**config.mk**
```make
export PLATFORM = asap7
export DESIGN_NAME = sa_mm_sequencer_flat
export DESIGN_NICKNAME = d
export VERILOG_FILES = /design/src/rtl/sa_pkg.sv /design/src/rtl/sa_mm_sequencer_if.sv /design/src/rtl/sa_lane_mask.sv /design/src/rtl/sa_mm_sequencer.sv /design/src/flat_wrapper.sv
export SDC_FILE = /design/constraint.sdc
export NUM_CORES = 1
export LEC_CHECK = 0
export CAP_MARGIN = 10
export CELL_PAD_IN_SITES_DETAIL_PLACEMENT = 0
export CELL_PAD_IN_SITES_GLOBAL_PLACEMENT = 2
export CORE_MARGIN = 3
export CORE_UTILIZATION = 38
export CORNER = BC
export CTS_CLUSTER_SIZE = 10
export DETAILED_ROUTE_END_ITERATION = 12
export DONT_BUFFER_PORTS = 1
export PLACE_DENSITY = 0.91
export SKIP_LAST_GASP = 1
export SLEW_MARGIN = 20
export SYNTH_ARGS = -nofsm -noshare
export SYNTH_HDL_FRONTEND = slang
export SYNTH_SLANG_ARGS = --single-unit
```
**constraint.sdc**
```tcl
# times in ps, capacitances in fF
create_clock -name clk_i -period 450 [get_ports clk_i]
set_clock_uncertainty 5 [all_clocks]
set_input_delay 45 -clock clk_i [delete_from_list [all_inputs] [get_ports clk_i]]
set_output_delay 45 -clock clk_i [all_outputs]
set_load 1 [all_outputs]
```
**src/rtl/sa_pkg.sv**
```systemverilog
// Shared types and constants for the systolic-array matrix-multiply sequencer.
package sa_pkg;

    localparam int unsigned SA_ARRAY_SIZE = 4;
    localparam int unsigned SA_OPND_W     = 8;
    localparam int unsigned SA_ACC_W      = 16;

    typedef enum logic [2:0] {
        IDLE,
        CLEAR,
        FEED,
        DRAIN,
        OUTPUT
    } sa_seq_state_e;

endpackage

```
**src/rtl/sa_mm_sequencer_if.sv**
```systemverilog
// Job, operand-buffer, array-control and result handshake bundle of the sequencer.
interface sa_mm_sequencer_if #(
    parameter int unsigned ARRAY_SIZE = sa_pkg::SA_ARRAY_SIZE,
    parameter int unsigned K_WIDTH    = 8,
    parameter int unsigned ADDR_WIDTH = 8
);
    localparam int unsigned ROW_W = $clog2(ARRAY_SIZE);

    logic                  start_v_i;
    logic                  start_ready_o;
    logic [K_WIDTH-1:0]    k_len_i;
    logic [ADDR_WIDTH-1:0] a_base_i;
    logic [ADDR_WIDTH-1:0] b_base_i;
    logic                  abort_i;
    logic                  pe_clear_o;
    logic                  rd_en_o;
    logic [ADDR_WIDTH-1:0] a_addr_o;
    logic [ADDR_WIDTH-1:0] b_addr_o;
    logic [ARRAY_SIZE-1:0] lane_en_o;
    logic                  result_v_o;
    logic                  result_ready_i;
    logic [ROW_W-1:0]      result_row_o;
    logic                  busy_o;
    logic                  done_o;

    // Front end, array and result consumer side
    modport master (
        output start_v_i, k_len_i, a_base_i, b_base_i, abort_i, result_ready_i,
        input  start_ready_o, pe_clear_o, rd_en_o, a_addr_o, b_addr_o, lane_en_o,
               result_v_o, result_row_o, busy_o, done_o
    );

    // Sequencer side
    modport slave (
        input  start_v_i, k_len_i, a_base_i, b_base_i, abort_i, result_ready_i,
        output start_ready_o, pe_clear_o, rd_en_o, a_addr_o, b_addr_o, lane_en_o,
               result_v_o, result_row_o, busy_o, done_o
    );

endinterface

```
**src/rtl/sa_lane_mask.sv**
```systemverilog
// Skewed per-lane operand-valid mask: lane r is live while 0 <= t-r < K.
module sa_lane_mask #(
    parameter int unsigned ARRAY_SIZE = 4,
    parameter int unsigned K_WIDTH    = 8,
    parameter int unsigned T_WIDTH    = 11
) (
    input  logic [T_WIDTH-1:0]    t_i,
    input  logic [K_WIDTH-1:0]    k_len_i,
    output logic [ARRAY_SIZE-1:0] lane_en_c
);

    for (genvar r = 0; r < ARRAY_SIZE; r++) begin : g_lane
        assign lane_en_c[r] = (t_i >= T_WIDTH'(r)) &&
                              ((t_i - T_WIDTH'(r)) < T_WIDTH'(k_len_i));
    end

endmodule

```
**src/rtl/sa_mm_sequencer.sv**
```systemverilog
// Sequences one matrix-multiply pass: clear accumulators, feed skewed operands,
// wait out the pipeline drain, then hand result rows downstream.
module sa_mm_sequencer
    import sa_pkg::*;
#(
    parameter int unsigned ARRAY_SIZE   = SA_ARRAY_SIZE,
    parameter int unsigned K_WIDTH      = 8,
    parameter int unsigned ADDR_WIDTH   = 8,
    parameter int unsigned DRAIN_CYCLES = 4
) (
    input  logic               clk_i,
    input  logic               reset,
    sa_mm_sequencer_if.slave   bus
);

    localparam int unsigned ROW_W = $clog2(ARRAY_SIZE);
    localparam int unsigned TW    = K_WIDTH + $clog2(ARRAY_SIZE) + 1;
    localparam int unsigned DW    = $clog2(DRAIN_CYCLES + 1);

    sa_seq_state_e         state_q, state_d;
    logic [TW-1:0]         t_q, t_d, t_last_c;
    logic [K_WIDTH-1:0]    k_q, k_d;
    logic [ADDR_WIDTH-1:0] a_base_q, a_base_d, b_base_q, b_base_d;
    logic [ADDR_WIDTH-1:0] a_addr_q, a_addr_d, b_addr_q, b_addr_d;
    logic [DW-1:0]         drain_q, drain_d;
    logic [ROW_W-1:0]      row_q, row_d;
    logic [ARRAY_SIZE-1:0] lane_q, lane_d, lane_mask_c;
    logic                  done_q, done_d, clr_q, clr_d, rd_q, rd_d;
    logic                  rv_q, rv_d, rdy_q, rdy_d, busy_q, busy_d;

    assign t_last_c = TW'(k_q) + TW'(ARRAY_SIZE - 2);

    sa_lane_mask #(
        .ARRAY_SIZE (ARRAY_SIZE),
        .K_WIDTH    (K_WIDTH),
        .T_WIDTH    (TW)
    ) u_lane_mask (
        .t_i       (t_d),
        .k_len_i   (k_q),
        .lane_en_c (lane_mask_c)
    );

    // Next state and counters
    always_comb begin
        state_d  = state_q;
        t_d      = t_q;
        k_d      = k_q;
        a_base_d = a_base_q;
        b_base_d = b_base_q;
        drain_d  = drain_q;
        row_d    = row_q;
        done_d   = 1'b0;
        case (state_q)
            IDLE: begin
                if (bus.start_v_i) begin
                    k_d      = bus.k_len_i;
                    a_base_d = bus.a_base_i;
                    b_base_d = bus.b_base_i;
                    if (bus.k_len_i == '0) done_d  = 1'b1;
                    else                   state_d = CLEAR;
                end
            end
            CLEAR: begin
                state_d = FEED;
                t_d     = '0;
            end
            FEED: begin
                if (t_q == t_last_c) begin
                    state_d = DRAIN;
                    drain_d = '0;
                end else begin
                    t_d = t_q + TW'(1);
                end
            end
            DRAIN: begin
                if (drain_q == DW'(DRAIN_CYCLES - 1)) begin
                    state_d = OUTPUT;
                    row_d   = '0;
                end else begin
                    drain_d = drain_q + DW'(1);
                end
            end
            OUTPUT: begin
                if (bus.result_ready_i) begin
                    if (row_q == ROW_W'(ARRAY_SIZE - 1)) begin
                        state_d = IDLE;
                        done_d  = 1'b1;
                        row_d   = '0;
                    end else begin
                        row_d = row_q + ROW_W'(1);
                    end
                end
            end
            default: state_d = IDLE;
        endcase
        // Abort beats a same-cycle result handshake and swallows done
        if (bus.abort_i && (state_q != IDLE)) begin
            state_d = IDLE;
            done_d  = 1'b0;
            row_d   = '0;
        end
    end

    // Registered outputs decoded from the upcoming state
    always_comb begin
        rdy_d    = (state_d == IDLE);
        busy_d   = (state_d != IDLE);
        clr_d    = (state_d == CLEAR);
        rv_d     = (state_d == OUTPUT);
        rd_d     = (state_d == FEED) && (t_d < TW'(k_q));
        lane_d   = (state_d == FEED) ? lane_mask_c : '0;
        a_addr_d = rd_d ? (a_base_q + ADDR_WIDTH'(t_d)) : a_addr_q;
        b_addr_d = rd_d ? (b_base_q + ADDR_WIDTH'(t_d)) : b_addr_q;
    end

    always_ff @(posedge clk_i) begin
        if (reset) begin
            state_q  <= IDLE;
            t_q      <= '0;
            k_q      <= '0;
            a_base_q <= '0;
            b_base_q <= '0;
            a_addr_q <= '0;
            b_addr_q <= '0;
            drain_q  <= '0;
            row_q    <= '0;
            lane_q   <= '0;
            done_q   <= 1'b0;
            clr_q    <= 1'b0;
            rd_q     <= 1'b0;
            rv_q     <= 1'b0;
            rdy_q    <= 1'b1;
            busy_q   <= 1'b0;
        end else begin
            state_q  <= state_d;
            t_q      <= t_d;
            k_q      <= k_d;
            a_base_q <= a_base_d;
            b_base_q <= b_base_d;
            a_addr_q <= a_addr_d;
            b_addr_q <= b_addr_d;
            drain_q  <= drain_d;
            row_q    <= row_d;
            lane_q   <= lane_d;
            done_q   <= done_d;
            clr_q    <= clr_d;
            rd_q     <= rd_d;
            rv_q     <= rv_d;
            rdy_q    <= rdy_d;
            busy_q   <= busy_d;
        end
    end

    assign bus.start_ready_o = rdy_q;
    assign bus.pe_clear_o    = clr_q;
    assign bus.rd_en_o       = rd_q;
    assign bus.a_addr_o      = a_addr_q;
    assign bus.b_addr_o      = b_addr_q;
    assign bus.lane_en_o     = lane_q;
    assign bus.result_v_o    = rv_q;
    assign bus.result_row_o  = row_q;
    assign bus.busy_o        = busy_q;
    assign bus.done_o        = done_q;

endmodule

```
**src/flat_wrapper.sv**
```systemverilog
// flat-port wrapper written by rule: the top's interface ports become plain ports
module sa_mm_sequencer_flat import sa_pkg::*;
#(
    parameter int unsigned ARRAY_SIZE   = SA_ARRAY_SIZE,
    parameter int unsigned K_WIDTH      = 8,
    parameter int unsigned ADDR_WIDTH   = 8,
    parameter int unsigned DRAIN_CYCLES = 4
)
  (clk_i, reset, bus_start_v_i, bus_k_len_i, bus_a_base_i, bus_b_base_i, bus_abort_i, bus_result_ready_i, bus_start_ready_o, bus_pe_clear_o, bus_rd_en_o, bus_a_addr_o, bus_b_addr_o, bus_lane_en_o, bus_result_v_o, bus_result_row_o, bus_busy_o, bus_done_o);
  sa_mm_sequencer_if #(.ARRAY_SIZE(ARRAY_SIZE), .K_WIDTH(K_WIDTH), .ADDR_WIDTH(ADDR_WIDTH)) bus_i ();
  input  logic clk_i;
  input  logic reset;
  input wire logic [$bits(bus_i.start_v_i)-1:0] bus_start_v_i;
  input wire logic [$bits(bus_i.k_len_i)-1:0] bus_k_len_i;
  input wire logic [$bits(bus_i.a_base_i)-1:0] bus_a_base_i;
  input wire logic [$bits(bus_i.b_base_i)-1:0] bus_b_base_i;
  input wire logic [$bits(bus_i.abort_i)-1:0] bus_abort_i;
  input wire logic [$bits(bus_i.result_ready_i)-1:0] bus_result_ready_i;
  output wire logic [$bits(bus_i.start_ready_o)-1:0] bus_start_ready_o;
  output wire logic [$bits(bus_i.pe_clear_o)-1:0] bus_pe_clear_o;
  output wire logic [$bits(bus_i.rd_en_o)-1:0] bus_rd_en_o;
  output wire logic [$bits(bus_i.a_addr_o)-1:0] bus_a_addr_o;
  output wire logic [$bits(bus_i.b_addr_o)-1:0] bus_b_addr_o;
  output wire logic [$bits(bus_i.lane_en_o)-1:0] bus_lane_en_o;
  output wire logic [$bits(bus_i.result_v_o)-1:0] bus_result_v_o;
  output wire logic [$bits(bus_i.result_row_o)-1:0] bus_result_row_o;
  output wire logic [$bits(bus_i.busy_o)-1:0] bus_busy_o;
  output wire logic [$bits(bus_i.done_o)-1:0] bus_done_o;
  assign bus_i.start_v_i = bus_start_v_i;
  assign bus_i.k_len_i = bus_k_len_i;
  assign bus_i.a_base_i = bus_a_base_i;
  assign bus_i.b_base_i = bus_b_base_i;
  assign bus_i.abort_i = bus_abort_i;
  assign bus_i.result_ready_i = bus_result_ready_i;
  assign bus_start_ready_o = bus_i.start_ready_o;
  assign bus_pe_clear_o = bus_i.pe_clear_o;
  assign bus_rd_en_o = bus_i.rd_en_o;
  assign bus_a_addr_o = bus_i.a_addr_o;
  assign bus_b_addr_o = bus_i.b_addr_o;
  assign bus_lane_en_o = bus_i.lane_en_o;
  assign bus_result_v_o = bus_i.result_v_o;
  assign bus_result_row_o = bus_i.result_row_o;
  assign bus_busy_o = bus_i.busy_o;
  assign bus_done_o = bus_i.done_o;
  sa_mm_sequencer #(.ARRAY_SIZE(ARRAY_SIZE), .K_WIDTH(K_WIDTH), .ADDR_WIDTH(ADDR_WIDTH), .DRAIN_CYCLES(DRAIN_CYCLES)) u_core (.clk_i(clk_i), .reset(reset), .bus(bus_i));
endmodule
```
**asap7_excerpts/config.mk**
```make
# Some lines of asap7/config.mk
# The design's config.mk overrides what is set with ?=.
export DONT_USE_CELLS          = *x1p*_ASAP7* *xp*_ASAP7*
export DONT_USE_CELLS          += SDF* ICG*
export PLACE_DENSITY ?= 0.60
export MIN_ROUTING_LAYER       ?= M2
export MIN_CLK_ROUTING_LAYER   ?= M4
export MAX_ROUTING_LAYER       ?= M7
```
**asap7_excerpts/tech.lef**
```lef
# Some lines of asap7/lef/asap7_tech_1x_201209.lef
LAYER M1
  TYPE ROUTING ;
  DIRECTION VERTICAL ;
  PITCH 0.036 ;
  WIDTH 0.018 ;
END M1
LAYER M2
  TYPE ROUTING ;
  DIRECTION HORIZONTAL ;
  WIDTH 0.018 ;
  PITCH 0.045 0.036 ;
END M2
LAYER M3
  TYPE ROUTING ;
  DIRECTION VERTICAL ;
  PITCH 0.036 ;
  WIDTH 0.018 ;
END M3
LAYER M4
  TYPE ROUTING ;
  DIRECTION HORIZONTAL ;
  PITCH 0.048 ;
  WIDTH 0.024 ;
END M4
LAYER M5
  TYPE ROUTING ;
  DIRECTION VERTICAL ;
  PITCH 0.048 ;
  WIDTH 0.024 ;
END M5
LAYER M6
  TYPE ROUTING ;
  DIRECTION HORIZONTAL ;
  PITCH 0.064 ;
  WIDTH 0.032 ;
END M6
LAYER M7
  TYPE ROUTING ;
  DIRECTION VERTICAL ;
  PITCH 0.064 ;
  WIDTH 0.032 ;
  TYPE ROUTING ;
  DIRECTION VERTICAL ;
END M7
# Some lines of asap7/lef/asap7sc7p5t_28_R_1x_220121a.lef
SITE asap7sc7p5t
  CLASS CORE ;
  SIZE 0.054 BY 0.270 ;
END asap7sc7p5t
```
**asap7_excerpts/setRC.tcl**
```tcl
# Some lines of asap7/setRC.tcl
# Resistance in kohm and capacitance in fF, per um of wire. Final timing uses extracted values instead.
set_layer_rc -layer M2 -resistance 4.62311E-02 -capacitance 1.84542E-01
set_layer_rc -layer M3 -resistance 3.63251E-02 -capacitance 1.53955E-01
set_layer_rc -layer M4 -resistance 2.03083E-02 -capacitance 1.89434E-01
set_layer_rc -layer M5 -resistance 1.93005E-02 -capacitance 1.71593E-01
set_layer_rc -layer M6 -resistance 1.18619E-02 -capacitance 1.76146E-01
set_layer_rc -layer M7 -resistance 1.25311E-02 -capacitance 1.47030E-01
set_wire_rc -signal -resistance 3.23151E-02 -capacitance 1.73323E-01
set_wire_rc -clock -resistance 5.13971E-02 -capacitance 1.44549E-01
```
**asap7_excerpts/cells.lib**
```liberty
/* An excerpt, not the whole library; the values are those that the flow read. Cells: for some kinds
   of gate, the type with the most instances after synthesis of the first run. It also covers part
   of the worst setup path after synthesis of the first run. Some of that path's arcs have their
   delay table, with only the index points near the path's slews and loads. Of an arc's conditions,
   only those that set its delay on the path are kept. All files have the units and conditions of
   the first. Everything else is left out. */
/* asap7/lib/NLDM/asap7sc7p5t_AO_RVT_FF_nldm_211120.lib.gz */
library (asap7sc7p5t_AO_RVT_FF_nldm_211120) {
  delay_model : table_lookup;
  capacitive_load_unit (1,ff);
  leakage_power_unit : "1pW";
  time_unit : "1ps";
  voltage_unit : "1V";
  input_threshold_pct_fall : 50;
  input_threshold_pct_rise : 50;
  nom_temperature : 0;
  nom_voltage : 0.77;
  output_threshold_pct_fall : 50;
  output_threshold_pct_rise : 50;
  slew_lower_threshold_pct_fall : 10;
  slew_lower_threshold_pct_rise : 10;
  slew_upper_threshold_pct_fall : 90;
  slew_upper_threshold_pct_rise : 90;
  operating_conditions (PVT_0P77V_0C) {
    process : 1;
    temperature : 0;
    voltage : 0.77;
  }
  cell (AO21x1_ASAP7_75t_R) {
    area : 0.08748;
    leakage_power () {
      value : 82.0151;
    }
    pin (Y) {
      direction : output;
      function : "(A1 * A2) + (B)";
    }
    pin (A1) {
      direction : input;
      capacitance : 0.620008;
    }
    pin (A2) {
      direction : input;
      capacitance : 0.634173;
    }
    pin (B) {
      direction : input;
      capacitance : 0.634463;
    }
  }
}
/* asap7/lib/NLDM/asap7sc7p5t_INVBUF_RVT_FF_nldm_220122.lib.gz */
library (asap7sc7p5t_INVBUF_RVT_FF_nldm_211120) {
  lu_table_template (delay_template_7x7_x1) {
    variable_1 : input_net_transition;
    variable_2 : total_output_net_capacitance;
  }
  cell (BUFx6f_ASAP7_75t_R) {
    area : 0.1458;
    pin (Y) {
      direction : output;
      function : "A";
      timing () {
        related_pin : "A";
        timing_sense : positive_unate;
        timing_type : combinational;
        cell_fall (delay_template_7x7_x1) {
          index_1 ("5, 10, 20, 40");
          index_2 ("2.88, 5.76, 11.52");
          values ( \
            "11.6621, 13.293, 16.0337", \
            "13.3651, 14.9841, 17.745", \
            "16.4406, 18.0847, 20.795", \
            "20.8547, 22.59, 25.426" \
          );
        }
      }
    }
    pin (A) {
      direction : input;
      capacitance : 1.33316;
    }
  }
  cell (INVx1_ASAP7_75t_R) {
    area : 0.04374;
    leakage_power () {
      value : 32.6162;
    }
    pin (Y) {
      direction : output;
      function : "!A";
    }
    pin (A) {
      direction : input;
      capacitance : 0.683716;
    }
  }
}
/* asap7/lib/NLDM/asap7sc7p5t_OA_RVT_FF_nldm_211120.lib.gz */
library (asap7sc7p5t_OA_RVT_FF_nldm_211120) {
  lu_table_template (delay_template_7x7_x1) {
    variable_1 : input_net_transition;
    variable_2 : total_output_net_capacitance;
  }
  cell (OA211x2_ASAP7_75t_R) {
    area : 0.11664;
    leakage_power () {
      value : 109.87;
    }
    pin (Y) {
      direction : output;
      function : "(A1 * B * C) + (A2 * B * C)";
      timing () {
        related_pin : "B";
        timing_sense : positive_unate;
        timing_type : combinational;
        when : "(A1 * A2 * C)";
        cell_fall (delay_template_7x7_x1) {
          index_1 ("5, 10");
          index_2 ("1.44, 2.88, 5.76");
          values ( \
            "25.5709, 28.4498, 33.0229", \
            "27.1545, 30.0301, 34.6137" \
          );
        }
      }
    }
    pin (A1) {
      direction : input;
      capacitance : 0.541166;
    }
    pin (A2) {
      direction : input;
      capacitance : 0.570419;
    }
    pin (B) {
      direction : input;
      capacitance : 0.437017;
    }
    pin (C) {
      direction : input;
      capacitance : 0.447261;
    }
  }
}
/* asap7/lib/NLDM/asap7sc7p5t_SIMPLE_RVT_FF_nldm_211120.lib.gz */
library (asap7sc7p5t_SIMPLE_RVT_FF_nldm_250407) {
  lu_table_template (delay_template_7x7) {
    variable_1 : input_net_transition;
    variable_2 : total_output_net_capacitance;
  }
  cell (OR2x2_ASAP7_75t_R) {
    area : 0.08748;
    pin (Y) {
      direction : output;
      function : "(A) + (B)";
      timing () {
        related_pin : "A";
        timing_sense : positive_unate;
        timing_type : combinational;
        cell_fall (delay_template_7x7) {
          index_1 ("5, 10");
          index_2 ("1.44, 2.88, 5.76");
          values ( \
            "16.6202, 19.0773, 23.1727", \
            "17.8061, 20.2612, 24.362" \
          );
        }
      }
    }
    pin (A) {
      direction : input;
      capacitance : 0.574119;
    }
    pin (B) {
      direction : input;
      capacitance : 0.572042;
    }
  }
  cell (XNOR2x2_ASAP7_75t_R) {
    area : 0.16038;
    cell_leakage_power : 154.365;
    leakage_power () {
      value : 154.365;
    }
    pin (Y) {
      direction : output;
      function : "(A * B) + (!A * !B)";
      timing () {
        related_pin : "B";
        timing_sense : negative_unate;
        timing_type : combinational;
        when : "!A";
        cell_fall (delay_template_7x7) {
          index_1 ("5, 10");
          index_2 ("1.44, 2.88, 5.76");
          values ( \
            "24.56, 27.1547, 31.4057", \
            "25.7601, 28.3497, 32.6001" \
          );
        }
      }
    }
    pin (A) {
      direction : input;
      capacitance : 1.08224;
    }
    pin (B) {
      direction : input;
      capacitance : 1.01434;
    }
  }
}
/* asap7/lib/NLDM/asap7sc7p5t_SEQ_RVT_FF_nldm_220123.lib */
library (asap7sc7p5t_SEQ_RVT_FF_nldm_220123) {
  cell (DFFHQNx1_ASAP7_75t_R) {
    area : 0.2916;
    leakage_power () {
      value : 150.698;
    }
    pin (QN) {
      direction : output;
      function : "IQN";
    }
    pin (CLK) {
      direction : input;
      capacitance : 0.52201;
    }
    pin (D) {
      direction : input;
      capacitance : 0.62135;
    }
    ff (IQN,IQNN) {
      clocked_on : "CLK";
      next_state : "!D";
    }
  }
}
```
After elaboration in Yosys (flattened, before gate mapping). Cells that the tools add are included.

Add/subtract/negate cells: 9. $lt $le $gt $ge: 7. Equality and inequality tests: 14. Multiplexer cells: 22. Bitwise gates (word level): 1. Reductions and logical operators: 17.

Operator list (count): $lt A11 B8 Y1 (4); $mux W3 (9); $ge A11 B2 Y1 const B (2); $pmux W11 S2 (1); $sub A11 B2 Y11 const B (2); $add A8 B8 Y8 (2); $pmux W3 S5 (1); $eq A3 B2 Y1 const B (4); $add A11 B1 Y11 const B (1); $eq A11 B11 Y1 (1); $ge A11 B1 Y1 const B (1); $mux W11 (1); $sub A11 B1 Y11 const B (1); $add A8 B2 Y9 const B (1); $logic_not A8 Y1 (1); $eq A3 B1 Y1 const B (2); $eq A3 B3 Y1 const B (2); $logic_not A3 Y1 (2); $mux W2 (3); $pmux W3 S2 (1); $reduce_and A3 Y1 (2); $reduce_bool A3 Y1 (2); $logic_and A1 B1 Y1 (5); $mux W1 (4); other kinds (11) (15).

Register bits after elaboration: 69. Word-level logic and storage cells: 86.

Depth between registers and ports, before layout. Gate-level depths: netlist of the first run.

Word-level depth: 8. Depth in mapped cells: 18. Depth with buffers taken out: 15.

Cells and area by module. A second synthesis of the first run with hierarchy kept.

Cells, all modules: 628. Area total of the unflattened synthesis: 77.741 sq um.

By module, submodules not included: sa_mm_sequencer (instances 1, cells an instance 485, area an instance 62.781 sq um); sa_lane_mask (instances 1, cells an instance 143, area an instance 14.959 sq um).

Worst setup path after synthesis of the first run. OpenSTA, ideal clock, no wires.

Kind: register -> register. Start point: register u_core.k_q[3]. End point: register u_core.a_addr_q[6], in the netlist u_core.bus.a_addr_o[6]. Arrival time: 418.5 ps. Data required time: 434.9 ps. Path slack: 16.4 ps. Cell stages (with the launch flop): 18. Buffers on the path: 3. Path through: DFFHQNx1 -> BUFx6f -> OR5x1 -> OA211x2 -> OAI21x1 -> AOI211x1 -> OR5x2 -> AND3x1 -> BUFx6f -> BUFx12f -> AND2x2 -> OA22x2 -> OR2x2 -> FAx1 -> XNOR2x2 -> XNOR2x2 -> AO21x1 -> OA211x2.

Cells in the longest elaborated chain, start to end: 7.

Ends and longest elaborated chain: start, declared (RTL line sa_mm_sequencer.sv:22) `logic [K_WIDTH-1:0] k_q, k_d;`; start signal, assigned (RTL line sa_mm_sequencer.sv:137) `k_q <= k_d;`; parallel branches: the longest is 7 deep, another holds $lt A11 B8 Y1; end signal, assigned (RTL line sa_mm_sequencer.sv:140) `a_addr_q <= a_addr_d;`; end, declared (RTL line sa_mm_sequencer.sv:24) `logic [ADDR_WIDTH-1:0] a_addr_q, a_addr_d, b_addr_q, b_addr_d;`.

Several ways; the timed one is not identified. A chain may end at the register's enable or synchronous reset.

Worst setup path in the final report of the first run.
Start point: register u_core.k_q[1]. End point: register u_core.a_addr_q[6], in the netlist u_core.bus.a_addr_o[6].

The elaborated chain is that of the path after synthesis.

The excerpt's cells in the synthesized netlist of the first run.
Cells by type: DFFHQNx1 (count 68, area 19.829 sq um); INVx1 (count 57, area 2.493 sq um); OA211x2 (count 52, area 6.065 sq um); AO21x1 (count 40, area 3.499 sq um); XNOR2x2 (count 38, area 6.094 sq um); OR2x2 (count 12, area 1.050 sq um); BUFx6f (count 2, area 0.292 sq um); other types (41) (count 300, area 33.432 sq um); all cells (count 569, area 72.754 sq um).

Slew, load and delay along the worst setup path after synthesis of the first run. OpenSTA, ideal clock, no wires.

Kind: register -> register. Launch clock arrival: 0.0 ps.

Arcs: DFFHQNx1 (arc CLK -> QN, edges rise -> fall, slew at the input 0.0 ps, fanout 1, load capacitance 1.33 fF, arc delay 33.7 ps, arrival at the output 33.7 ps); BUFx6f (arc A -> Y, edges fall -> fall, slew at the input 16.7 ps, fanout 10, load capacitance 5.76 fF, arc delay 17.0 ps, arrival at the output 50.8 ps); OR5x1 (arc C -> Y, edges fall -> fall, slew at the input 8.5 ps, fanout 3, load capacitance 2.73 fF, arc delay 38.2 ps, arrival at the output 89.0 ps); OA211x2 (arc A2 -> Y, edges fall -> fall, slew at the input 22.0 ps, fanout 1, load capacitance 1.22 fF, arc delay 26.8 ps, arrival at the output 115.7 ps); OAI21x1 (arc A1 -> Y, edges fall -> rise, slew at the input 10.9 ps, fanout 4, load capacitance 3.37 fF, arc delay 16.3 ps, arrival at the output 132.0 ps); AOI211x1 (arc A2 -> Y, edges rise -> fall, slew at the input 25.8 ps, fanout 7, load capacitance 4.22 fF, arc delay 32.1 ps, arrival at the output 164.1 ps); OR5x2 (arc E -> Y, edges fall -> fall, slew at the input 48.8 ps, fanout 3, load capacitance 3.09 fF, arc delay 48.3 ps, arrival at the output 212.4 ps); AND3x1 (arc B -> Y, edges fall -> fall, slew at the input 18.7 ps, fanout 1, load capacitance 1.33 fF, arc delay 16.5 ps, arrival at the output 228.8 ps); BUFx6f (arc A -> Y, edges fall -> fall, slew at the input 9.2 ps, fanout 9, load capacitance 9.34 fF, arc delay 16.4 ps, arrival at the output 245.3 ps); BUFx12f (arc A -> Y, edges fall -> fall, slew at the input 11.3 ps, fanout 10, load capacitance 9.53 fF, arc delay 15.4 ps, arrival at the output 260.7 ps); AND2x2 (arc B -> Y, edges fall -> fall, slew at the input 8.4 ps, fanout 1, load capacitance 0.61 fF, arc delay 13.8 ps, arrival at the output 274.4 ps); OA22x2 (arc A1 -> Y, edges fall -> fall, slew at the input 5.4 ps, fanout 3, load capacitance 1.81 fF, arc delay 18.4 ps, arrival at the output 292.8 ps); OR2x2 (arc A -> Y, edges fall -> fall, slew at the input 9.6 ps, fanout 1, load capacitance 2.24 fF, arc delay 19.1 ps, arrival at the output 311.9 ps); FAx1 (arc B -> CON, edges fall -> rise, slew at the input 10.0 ps, fanout 1, load capacitance 1.01 fF, arc delay 17.9 ps, arrival at the output 329.8 ps); XNOR2x2 (arc B -> Y, edges rise -> rise, slew at the input 32.8 ps, fanout 1, load capacitance 1.01 fF, arc delay 26.0 ps, arrival at the output 355.9 ps); XNOR2x2 (arc B -> Y, edges rise -> fall, slew at the input 8.2 ps, fanout 1, load capacitance 0.63 fF, arc delay 23.9 ps, arrival at the output 379.7 ps); AO21x1 (arc B -> Y, edges fall -> fall, slew at the input 6.9 ps, fanout 1, load capacitance 0.43 fF, arc delay 14.5 ps, arrival at the output 394.3 ps); OA211x2 (arc B -> Y, edges fall -> fall, slew at the input 6.0 ps, fanout 1, load capacitance 0.62 fF, arc delay 24.3 ps, arrival at the output 418.5 ps).

Arrival time: 418.5 ps. Data required time: 434.9 ps. Path slack: 16.4 ps.

==> results.json, run 1 <==
{
  "status": "finished, final reports clean",
  "drt-initial-drc-count": 184,
  "grt.overflow.total": 0,
  "ys.flop_type": "DFFHQNx1_ASAP7_75t_R",
  "drt_pass1_iterations": 4,
  "crit_type": "register to register",
  "core-area_sq_um": 186,
  "register_to_register_setup_slack_ps": 9,
  "tritoncts.num_buffers": 9,
  "hpwl_mm": 1.38,
  "grt_setup_unrepaired": "no",
  "drive_above_1_share": 0.435,
  "grt_pass1_vias": 4969,
  "clock_latency_of_the_later_clocked_register_in_the_worst_skew_pair_ps": 48,
  "cts.repair.resized": 0,
  "clock_tree_from_tritoncts": "done",
  "worst_hold_slack_ps": 4.24,
  "grt_first_pass_wirelength_mm": 2.67,
  "cts_max_level": 3,
  "antenna_cells": 0,
  "postLayoutCoreUtil": 0.426,
  "final_nets": 636,
  "syn_area_sq_um": 72.8,
  "initial_utilization": 0.391,
  "finalPower_mw": 0.664,
  "power.leakage_nw": 54.4,
  "critPathMaxStageDelay_ps": 46,
  "ioPinCount": 57,
  "post-synth-top-area-cell": "DFFHQNx1_ASAP7_75t_R",
  "r2r-start": "u_core.k_q[1]",
  "cts_root_buffer": "BUFx4_ASAP7_75t_R",
  "setup.worst_path.end_class": "register",
  "die_width_microns": 19.8,
  "synthCells": 569,
  "drt-wirelength-per-cell_microns": 2.53,
  "slowest_stage": "DFFHQNx1_ASAP7_75t_R",
  "final_period_minus_worst_setup_slack_ps": 441,
  "placement_rows": 50,
  "globalRouteTotalUtil": 0.0541,
  "min_delay_worst_endpoint": "u_core.bus.result_row_o[0]",
  "top_fanout_value_on_the_critical_path": 9,
  "rr_endpoint": "u_core.bus.a_addr_o[6]",
  "critPathMostFrequentCell": "XNOR2x2_ASAP7_75t_R",
  "p_per_area_nw_per_um2": 8380,
  "port_buffers": 0,
  "finalHoldViolations": 0,
  "gpl.final_weighted_congestion": 0.596,
  "worstHoldPathCells": 2,
  "synth.distinct_cells": 48,
  "detail-route-antenna-nets": 0,
  "drv.max_cap_violation_count": 0,
  "synth_sequential_area_ratio": 0.273,
  "postSynthRegisterBits": 68,
  "postRouteWirelength_mm": 1.79,
  "synthArstFlopShare": 0,
  "synth_area_per_cell_sq_um": 0.128,
  "grt_start_max_net_pins": 53,
  "clockBufferDepth": 2,
  "vias": 5461,
  "timing.fmax_mhz": 2270,
  "postSynthNetCount": 604,
  "synth.top_cells.by_area": "DFFHQNx1_ASAP7_75t_R 27%, XNOR2x2_ASAP7_75t_R 8.4%, OA211x2_ASAP7_75t_R 8.3%",
  "maxSlewViolCount": 0,
  "period_share": 0.979,
  "area_delta_synth_final_pct": 8.80,
  "place.detailed.instances": 663,
  "floorplan.die.height_microns": 19.8,
  "power.ir.vdd_worst_mv": 1.72,
  "slew_headroom": 0.629,
  "fin_tns_setup_ps": 0,
  "die-area_sq_um": 393,
  "critical_path_required_ps": 492,
  "worstSetupStartpointType": "register",
  "worstPathArrival_ps": 482,
  "stdcell_count": 705,
  "drc_errors": 0,
  "ys_warn_count": 1,
  "worst-r2r-cell-count": 17,
  "cts.clk_slew.worst_paths_ps": 17,
  "setup_viol": 0,
  "hold_class": "input port to register",
  "worst_margin_slew_ps": 119,
  "synth_top_cell_area_share": 0.273,
  "numClockSinks": 68,
  "timing.critical_path.cells": "BUFx6f > XNOR2x2 > OR4x1 > OR4x1 > AO211x2 > BUFx3 > NAND2x1 > AND2x2 > INVx2 > OA211x2 > AO21x1 > OR2x2 > FAx1 > XNOR2x2 > XNOR2x2 > AO21x1 > OA211x2",
  "drt-vias-per-instance": 7.75,
  "holdCritStartpoint": "bus_result_ready_i"
}
sequential cells by signal, summed over array words and instances, names as in the netlist:
name,cells
u_core.t_q,11
u_core.a_base_q,8
u_core.b_base_q,8
u_core.bus.a_addr_o,8
u_core.bus.b_addr_o,8
u_core.k_q,8
u_core.bus.lane_en_o,4
u_core.drain_q,3
u_core.state_q,3
u_core.bus.result_row_o,2
u_core.bus.busy_o,1
u_core.bus.done_o,1
u_core.bus.pe_clear_o,1
u_core.bus.rd_en_o,1
u_core.bus.start_ready_o,1
stage by stage:
| stage | area [sq um] | worst slack [ps] |
|---|---|---|
| 2_1_floorplan | 72.8 | 16.4 |
| 3_3_place_gp | 75.4 | 11.2 |
| 6_report | 79.2 | 9.36 |
| 5_1_grt | 79.2 | 1.45 |
| 3_5_place_dp | 75.4 | 7.49 |
| 4_1_cts | 78.9 | 12.9 |
metal layers:
layer,global-route usage,wire length [microns],vias up
M1,-,-,2080
M2,0.106,624,2951
M3,0.111,864,373
M4,0.0353,248,55
M5,0.0103,48,2
M6,0,1,0
M7,0,0,-
cell usage in the layout (no fill, tap or decap), types with 4 or more instances in the layout:
| master | n |
|---|---|
| OA22x2_ASAP7_75t_R | 6 |
| AO221x1_ASAP7_75t_R | 4 |
| OAI22x1_ASAP7_75t_R | 6 |
| OA221x2_ASAP7_75t_R | 4 |
| OR2x2_ASAP7_75t_R | 12 |
| OAI21x1_ASAP7_75t_R | 4 |
| OR4x1_ASAP7_75t_R | 14 |
| NOR3x1_ASAP7_75t_R | 4 |
| OA211x2_ASAP7_75t_R | 52 |
| AND2x2_ASAP7_75t_R | 29 |
| AO22x1_ASAP7_75t_R | 5 |
| AOI21x1_ASAP7_75t_R | 12 |
| AO31x2_ASAP7_75t_R | 5 |
| NOR2x1_ASAP7_75t_R | 24 |
| FAx1_ASAP7_75t_R | 6 |
| AO211x2_ASAP7_75t_R | 5 |
| AND3x1_ASAP7_75t_R | 19 |
| XNOR2x2_ASAP7_75t_R | 38 |
| BUFx3_ASAP7_75t_R | 29 |
| AND4x1_ASAP7_75t_R | 8 |
| MAJx2_ASAP7_75t_R | 5 |
| BUFx2_ASAP7_75t_R | 26 |
| AOI211x1_ASAP7_75t_R | 4 |
| OR5x1_ASAP7_75t_R | 5 |
| OA21x2_ASAP7_75t_R | 17 |
| BUFx4_ASAP7_75t_R | 9 |
| NAND2x1_ASAP7_75t_R | 35 |
| OR3x1_ASAP7_75t_R | 20 |
| XOR2x2_ASAP7_75t_R | 5 |
| DFFHQNx1_ASAP7_75t_R | 68 |
| INVx1_ASAP7_75t_R | 57 |
| AO21x1_ASAP7_75t_R | 40 |
worst max path at each step:
stage	cells past startpoint	start	slack [ps]	to
2_1_floorplan	17	u_core.k_q[3]	16	u_core.bus.a_addr_o[6]
3_3_place_gp	17	u_core.k_q[1]	11	u_core.bus.a_addr_o[6]
3_5_place_dp	17	u_core.k_q[1]	7	u_core.bus.a_addr_o[6]
4_1_cts	17	u_core.k_q[1]	13	u_core.bus.a_addr_o[6]
5_1_grt	16	u_core.k_q[4]	1	u_core.bus.a_addr_o[6]
6_report	17	u_core.k_q[1]	9	u_core.bus.a_addr_o[6]
worst max-delay path, delay by kind of cell (launching register included):
family / cells / cell delay [ps]
AO/OA/AOI/OAI: 5 / 116
XOR/XNOR: 3 / 76
buffers and inverters: 3 / 56
adder cells (fa/ha/maj): 1 / 19
AND/OR/NAND/NOR: 5 / 116
flip-flops: 1 / 46
what timing repair did:
action | CTS | global route
endpoints found under the setup margin | 0 | 1
hold buffers | 24 | 2
setup buffers | 0 | 1
hold endpoints to repair | 29 | 2
report_power, final:
group	switching (mW)	internal, mW
Clock	0.0859	0.0909
Combinational	0.101	0.109
Sequential	0.0191	0.258
cells in the mapped netlist (2+ instances only):
master	count
AND2x2_ASAP7_75t_R	29
AND3x1_ASAP7_75t_R	19
AND4x1_ASAP7_75t_R	8
AO211x2_ASAP7_75t_R	5
AO21x1_ASAP7_75t_R	40
AO221x1_ASAP7_75t_R	4
AO222x2_ASAP7_75t_R	2
AO22x1_ASAP7_75t_R	5
AO31x2_ASAP7_75t_R	5
AO32x1_ASAP7_75t_R	2
AOI211x1_ASAP7_75t_R	4
AOI21x1_ASAP7_75t_R	12
AOI22x1_ASAP7_75t_R	2
BUFx2_ASAP7_75t_R	28
BUFx3_ASAP7_75t_R	5
BUFx6f_ASAP7_75t_R	2
DFFHQNx1_ASAP7_75t_R	68
FAx1_ASAP7_75t_R	6
INVx1_ASAP7_75t_R	57
MAJx2_ASAP7_75t_R	5
NAND2x1_ASAP7_75t_R	35
NOR2x1_ASAP7_75t_R	24
NOR3x1_ASAP7_75t_R	4
OA211x2_ASAP7_75t_R	52
OA21x2_ASAP7_75t_R	17
OA221x2_ASAP7_75t_R	4
OA222x2_ASAP7_75t_R	2
OA22x2_ASAP7_75t_R	6
OA31x2_ASAP7_75t_R	2
OAI21x1_ASAP7_75t_R	4
OAI22x1_ASAP7_75t_R	6
OR2x2_ASAP7_75t_R	12
OR3x1_ASAP7_75t_R	20
OR4x1_ASAP7_75t_R	14
OR5x1_ASAP7_75t_R	5
XNOR2x2_ASAP7_75t_R	38
XOR2x2_ASAP7_75t_R	5
final cells by class:
| type | count | area [sq um] |
|---|---|---|
| repair buffers | 57 | 4.72 |
| well taps | 100 | 2.92 |
| fillers | 887 | 107 |
| flip-flops and latches | 68 | 19.8 |
| clock buffers | 13 | 1.62 |
| multi-input cells | 406 | 47.3 |
| inverters | 59 | 2.62 |
| clock inverters | 2 | 0.175 |
cells by family (layout without fill, tap and decap cells):
kind of cell	count (synthesis)	after routing	synth area share
compound gates	175	175	0.302
xor+xnor	43	43	0.0948
fa+ha+maj	11	11	0.0259
buf+inv	95	131	0.0778
flops	68	68	0.273
simple gates	177	177	0.227
Note: power is estimated with default switching activity, not from simulation.
==> run 2, diff against run 1 <==
Settings changed: CORE_UTILIZATION 38 to 45, PLACE_DENSITY 0.91 to 0.95.
Clock period 450 ps to 560 ps, I/O delays scaled along.
==> results.json, run 2 (synthesis gave the netlist of run 1 again) <==
{
  "hpwl_mm": 1.30,
  "cts.clk_slew.worst_paths_ps": 18,
  "maxSlewViolCount": 0,
  "vias": 5168,
  "grt_pass1_vias": 4598,
  "commonest_cells_after_routing_fill_and_taps_aside": "68 x DFFHQNx1_ASAP7_75t_R, 57 x INVx1_ASAP7_75t_R, 52 x OA211x2_ASAP7_75t_R",
  "timing.fmax_mhz": 2090,
  "initial_utilization": 0.462,
  "finalHoldViolations": 0,
  "ioPinCount": 57,
  "worst_margin_slew_ps": 113,
  "p_per_area_nw_per_um2": 7310,
  "worstSetupStartpointType": "register",
  "numClockSinks": 68,
  "antenna_cells": 0,
  "cts_setup_buffers": 0,
  "floorplan.die.height_microns": 18.7,
  "tritoncts.num_buffers": 9,
  "dr_wl_m4_microns": 227,
  "power.leakage_nw": 50.4,
  "die_width_microns": 18.7,
  "drt-initial-drc-count": 117,
  "postLayoutCoreUtil": 0.477,
  "postRouteWirelength_mm": 1.68,
  "hold_class": "input port to register",
  "crit_start": "u_core.k_q[6]",
  "fin_tns_setup_ps": 0,
  "slew_headroom": 0.648,
  "pre_cts_ws_ps": 80.9,
  "drt_pass1_iterations": 4,
  "drv.max_cap_violation_count": 0,
  "status": "finished, final reports clean",
  "regMostFlops": "u_core.t_q",
  "flip_flop_count_of_the_largest_register_after_layout": 11,
  "clock_latency_of_the_later_clocked_register_in_the_worst_skew_pair_ps": 49,
  "crit_type": "register to register",
  "port_buffers": 0,
  "grt_first_pass_wirelength_mm": 2.48,
  "setup.worst_path.end_class": "register",
  "finalPower_mw": 0.549,
  "drc_errors": 0,
  "drive_above_1_share": 0.384,
  "gpl.final_weighted_congestion": 0.555,
  "clockBufferDepth": 2,
  "grt_setup_unrepaired": "no",
  "critical_path_required_ps": 602,
  "grt.overflow.total": 0,
  "final_period_minus_worst_setup_slack_ps": 479,
  "cts_max_level": 3,
  "die-area_sq_um": 350,
  "worst_hold_slack_ps": 9.25,
  "detail-route-antenna-nets": 0,
  "cts_root_buffer": "BUFx4_ASAP7_75t_R",
  "top_fanout_value_on_the_critical_path": 13,
  "grt_start_max_net_pins": 53,
  "clock_tree_from_tritoncts": "done",
  "drt-vias-per-instance": 7.99,
  "final_common_cell": "DFFHQNx1_ASAP7_75t_R",
  "final_nets": 585,
  "wl_m3_microns": 809,
  "globalRouteTotalUtil": 0.0564,
  "r2r-start": "u_core.k_q[6]",
  "drt-wirelength-per-cell_microns": 2.60,
  "holdCritStartpoint": "bus_b_base_i[4]",
  "core-area_sq_um": 158,
  "placement_rows": 46,
  "power.ir.vdd_worst_mv": 2.02,
  "area_delta_synth_final_pct": 3.31,
  "period_share": 0.855,
  "worstPathArrival_ps": 521,
  "setup_viol": 0,
  "timing.final.ws_setup_ps": 81.0,
  "wirelength_m2_microns": 583
}
-- run 2: timing repair --
action                                 CTS  global route
hold buffers                             1             0
gates resized for setup                  0             0
endpoints found under the hold margin    7             0
-- run 2: path summary, 6_finish.rpt --
path / slack [ps] / end / depth (start not counted)
max: 81 / u_core.bus.b_addr_o[6] / 15
min: 9 / u_core.b_base_q[4] / 1
max reg2reg: 81 / u_core.bus.b_addr_o[6] / 15
min reg2reg: 44 / u_core.drain_q[2] / 2
-- run 2: layout make-up --
| class | instances | area, sq um |
|---|---|---|
| sequential | 68 | 19.8 |
| tap | 92 | 2.68 |
| multi-input combinational | 406 | 47.3 |
| inverter | 59 | 2.62 |
| fill | 790 | 82.4 |
| clock inverter | 3 | 0.262 |
| clock buffer | 13 | 1.98 |
| timing repair buffer | 6 | 0.510 |
-- run 2: per-layer routing --
layer  vias to the layer above  share of wire  global-route usage
M7                           -              0                   0
M1                        1979              -                   -
M6                           0              0                   0
M4                          39           0.13              0.0381
M5                           0          0.037              0.0142
M2                        2845           0.35               0.109
M3                         305           0.48               0.113
-- run 2: worst max-delay path, stage by stage, from the launching register on --
cell	delay, ps
DFFHQNx1_ASAP7_75t_R	76
XOR2x2_ASAP7_75t_R	40
XNOR2x2_ASAP7_75t_R	29
OR4x1_ASAP7_75t_R	31
AOI211x1_ASAP7_75t_R	30
OR5x2_ASAP7_75t_R	33
AND3x1_ASAP7_75t_R	39
BUFx3_ASAP7_75t_R	31
AND2x2_ASAP7_75t_R	20
OAI22x1_ASAP7_75t_R	10
NAND2x1_ASAP7_75t_R	17
FAx1_ASAP7_75t_R	19
XNOR2x2_ASAP7_75t_R	25
XNOR2x2_ASAP7_75t_R	24
AO21x1_ASAP7_75t_R	15
OA211x2_ASAP7_75t_R	25
-- run 2: metrics by stage --
step	instance area (sq um)	cells
6_report	75.2	647
2_1_floorplan	72.8	569
3_5_place_dp	72.8	630
5_1_grt	75.2	647
3_3_place_gp	72.8	630
4_1_cts	75.2	647
-- run 2: report_power, final --
part           leakage (nW)  total (mW)  internal [mW]  switching (mW)
logic                  37.4       0.150         0.0780          0.0720
registers              11.1       0.228          0.207          0.0212
clock network          1.92       0.171         0.0956          0.0753
total                  50.4       0.549          0.381           0.168
==> run 3, diff against run 2 <==
Settings changed: CORE_UTILIZATION 45 to 38, PLACE_DENSITY 0.95 to 0.91.
Clock period 560 ps to 390 ps, I/O delays scaled along.
==> results.json, run 3 (synthesis gave the netlist of run 1 again) <==
{
  "status": "finished, violations left",
  "failed_checks": "setup timing",
  "die-area_sq_um": 393,
  "setup.worst_path.end_class": "register",
  "hpwl_mm": 1.46,
  "power_switching_share": 0.285,
  "tritoncts.num_buffers": 9,
  "antenna_cells": 0,
  "finalPower_mw": 0.899,
  "drv.max_cap_violation_count": 0,
  "finalHoldViolations": 0,
  "finalInstanceArea_sq_um": 88.2,
  "ioPinCount": 57,
  "final_period_minus_worst_setup_slack_ps": 407,
  "top_fanout_value_on_the_critical_path": 5,
  "power.ir.vdd_worst_mv": 3.26,
  "power.leakage_nw": 67.7,
  "setup_viol": 6,
  "regMostFlops": "u_core.t_q",
  "detail-route-antenna-nets": 0,
  "gpl.final_weighted_congestion": 0.585,
  "commonest_cells_after_routing_fill_and_taps_aside": "98 x BUFx3_ASAP7_75t_R, 67 x DFFHQNx1_ASAP7_75t_R, 56 x INVx1_ASAP7_75t_R",
  "p_comb_frac": 0.297,
  "crit_type": "register to register",
  "drt-vias-per-instance": 7.35,
  "p_per_area_nw_per_um2": 10200,
  "drt-wirelength-per-cell_microns": 2.38,
  "final_common_cell": "BUFx3_ASAP7_75t_R",
  "clockPowerShare": 0.348,
  "grt_first_pass_wirelength_mm": 2.80,
  "timing.fmax_mhz": 2460,
  "drc_errors": 0,
  "placement_rows": 50,
  "vias": 5748,
  "clock_latency_of_the_later_clocked_register_in_the_worst_skew_pair_ps": 50,
  "dr_wl_m4_microns": 219,
  "hold_class": "input port to register",
  "power_report.internal_total_mw": 0.643,
  "numClockSinks": 68,
  "grt_start_max_net_pins": 52,
  "worstSetupStartpointType": "register",
  "period_share": 1.04,
  "drive_above_1_share": 0.507,
  "port_buffers": 0,
  "grt_pass1_vias": 5345,
  "area_delta_synth_final_pct": 21.2,
  "floorplan.die.height_microns": 19.8,
  "final_nets": 712,
  "seq_power_share": 0.354,
  "die_width_microns": 19.8,
  "worstPathArrival_ps": 450,
  "flip_flop_count_of_the_largest_register_after_layout": 11,
  "cts_max_level": 3,
  "core-area_sq_um": 186,
  "wirelength_m2_microns": 626,
  "slew_headroom": 0.685,
  "p_switching_mw": 0.256,
  "worst_margin_slew_ps": 101,
  "drt_pass1_iterations": 4,
  "critical_path_required_ps": 433,
  "slowest_stage": "DFFHQNx2_ASAP7_75t_R",
  "postRouteWirelength_mm": 1.86,
  "maxSlewViolCount": 0,
  "initial_utilization": 0.391,
  "cts_root_buffer": "BUFx4_ASAP7_75t_R",
  "grt.overflow.total": 0,
  "critPathMaxStageDelay_ps": 51,
  "timing.critical_path.cells": "OR5x1 > OA211x2 > OAI21x1 > AOI211x1 > OR5x2 > AND3x4 > BUFx3 > AND2x4 > OA22x2 > OR2x2 > FAx1 > XNOR2x2 > XNOR2x2 > AO21x1 > OA211x2",
  "clock_tree_from_tritoncts": "done",
  "cts.clk_slew.worst_paths_ps": 21,
  "drt-initial-drc-count": 209,
  "grt_setup_unrepaired": "yes",
  "clockBufferDepth": 2,
  "globalRouteTotalUtil": 0.0563,
  "timing.final.ws_setup_ps": -16.9,
  "dpl-instance-area_sq_um": 81.5,
  "wl_m3_microns": 948
}
-- run 3: changes by cell type in the layout (fill, tap and decap cells not counted), moves of 2 or more --
cell,change
BUFx3_ASAP7_75t_R,+93
BUFx2_ASAP7_75t_R,+24
BUFx6f_ASAP7_75t_R,+8
AND3x4_ASAP7_75t_R,+2
BUFx24_ASAP7_75t_R,+2
INVx3_ASAP7_75t_R,-2
-- run 3: critical path, delay by kind of cell (launching register included) --
| family | cells | cell delay (ps) |
|---|---|---|
| AND/OR/NAND/NOR | 5 | 138 |
| AO/OA/AOI/OAI | 6 | 120 |
| flip-flops | 1 | 51 |
| XOR/XNOR | 2 | 50 |
| adder cells (fa/ha/maj) | 1 | 19 |
| buffers and inverters | 1 | 18 |
-- run 3: layer usage --
layer,part of all wire,track usage,up-vias
M5,0.035,0.0148,0
M6,0,0,0
M4,0.12,0.0277,54
M3,0.51,0.119,300
M7,0,0,-
M1,-,-,2234
M2,0.34,0.110,3160
-- run 3: final cells by class --
class / count / area, sq um
clock buffers: 14 / 2.78
clock inverters: 2 / 0.423
fillers: 912 / 97.7
inverters: 59 / 2.67
multi-input cells: 406 / 47.7
flip-flops and latches: 68 / 19.8
well taps: 100 / 2.92
repair buffers: 133 / 11.9
-- run 3: path summary, 6_finish.rpt --
check	start	to	slack [ps]	cells past startpoint
worst max register to register	u_core.k_q[1]	u_core.bus.a_addr_o[6]	-17	15
worst max-delay path	u_core.k_q[1]	u_core.bus.a_addr_o[6]	-17	15
worst min register to register	u_core.drain_q[2]	u_core.drain_q[2]	43	2
worst min-delay path	bus_k_len_i[2]	u_core.k_q[2]	3	2
-- run 3: metrics by stage --
step | setup slack (ps) | util | TNS (ps) | instances | hold slack [ps]
finish | -16.9 | 0.475 | -72.4 | 782 | 2.83
global route | -24.2 | 0.475 | -151 | 782 | 0.110
CTS | -13.0 | 0.468 | -59.3 | 773 | 1.87
detailed placement | -27.7 | 0.438 | -145 | 730 | 32.3
global placement | -22.6 | 0.438 | -115 | 730 | 31.7
floorplan | -35.2 | - | -66.6 | 569 | 42.3
-- run 3: power groups by stage --
| stage | sequential (mW) | combinational [mW] | clock (mW) |
|---|---|---|---|
| 2_1_floorplan | 0.322 | 0.215 | 0 |
| 3_3_place_gp | 0.328 | 0.254 | 0 |
| 3_5_place_dp | 0.329 | 0.255 | 0 |
| 4_1_cts | 0.319 | 0.265 | 0.315 |
| 5_1_grt | 0.320 | 0.278 | 0.323 |
| 6_report | 0.318 | 0.267 | 0.313 |
-- run 3: repair_timing --
action | in CTS | in global routing
hold endpoints to repair | 33 | 0
pin swaps | 3 | 17
endpoints found under the setup margin | 7 | 8
resized for setup | 8 | 7
hold buffers | 26 | 0
setup buffers | 1 | 10
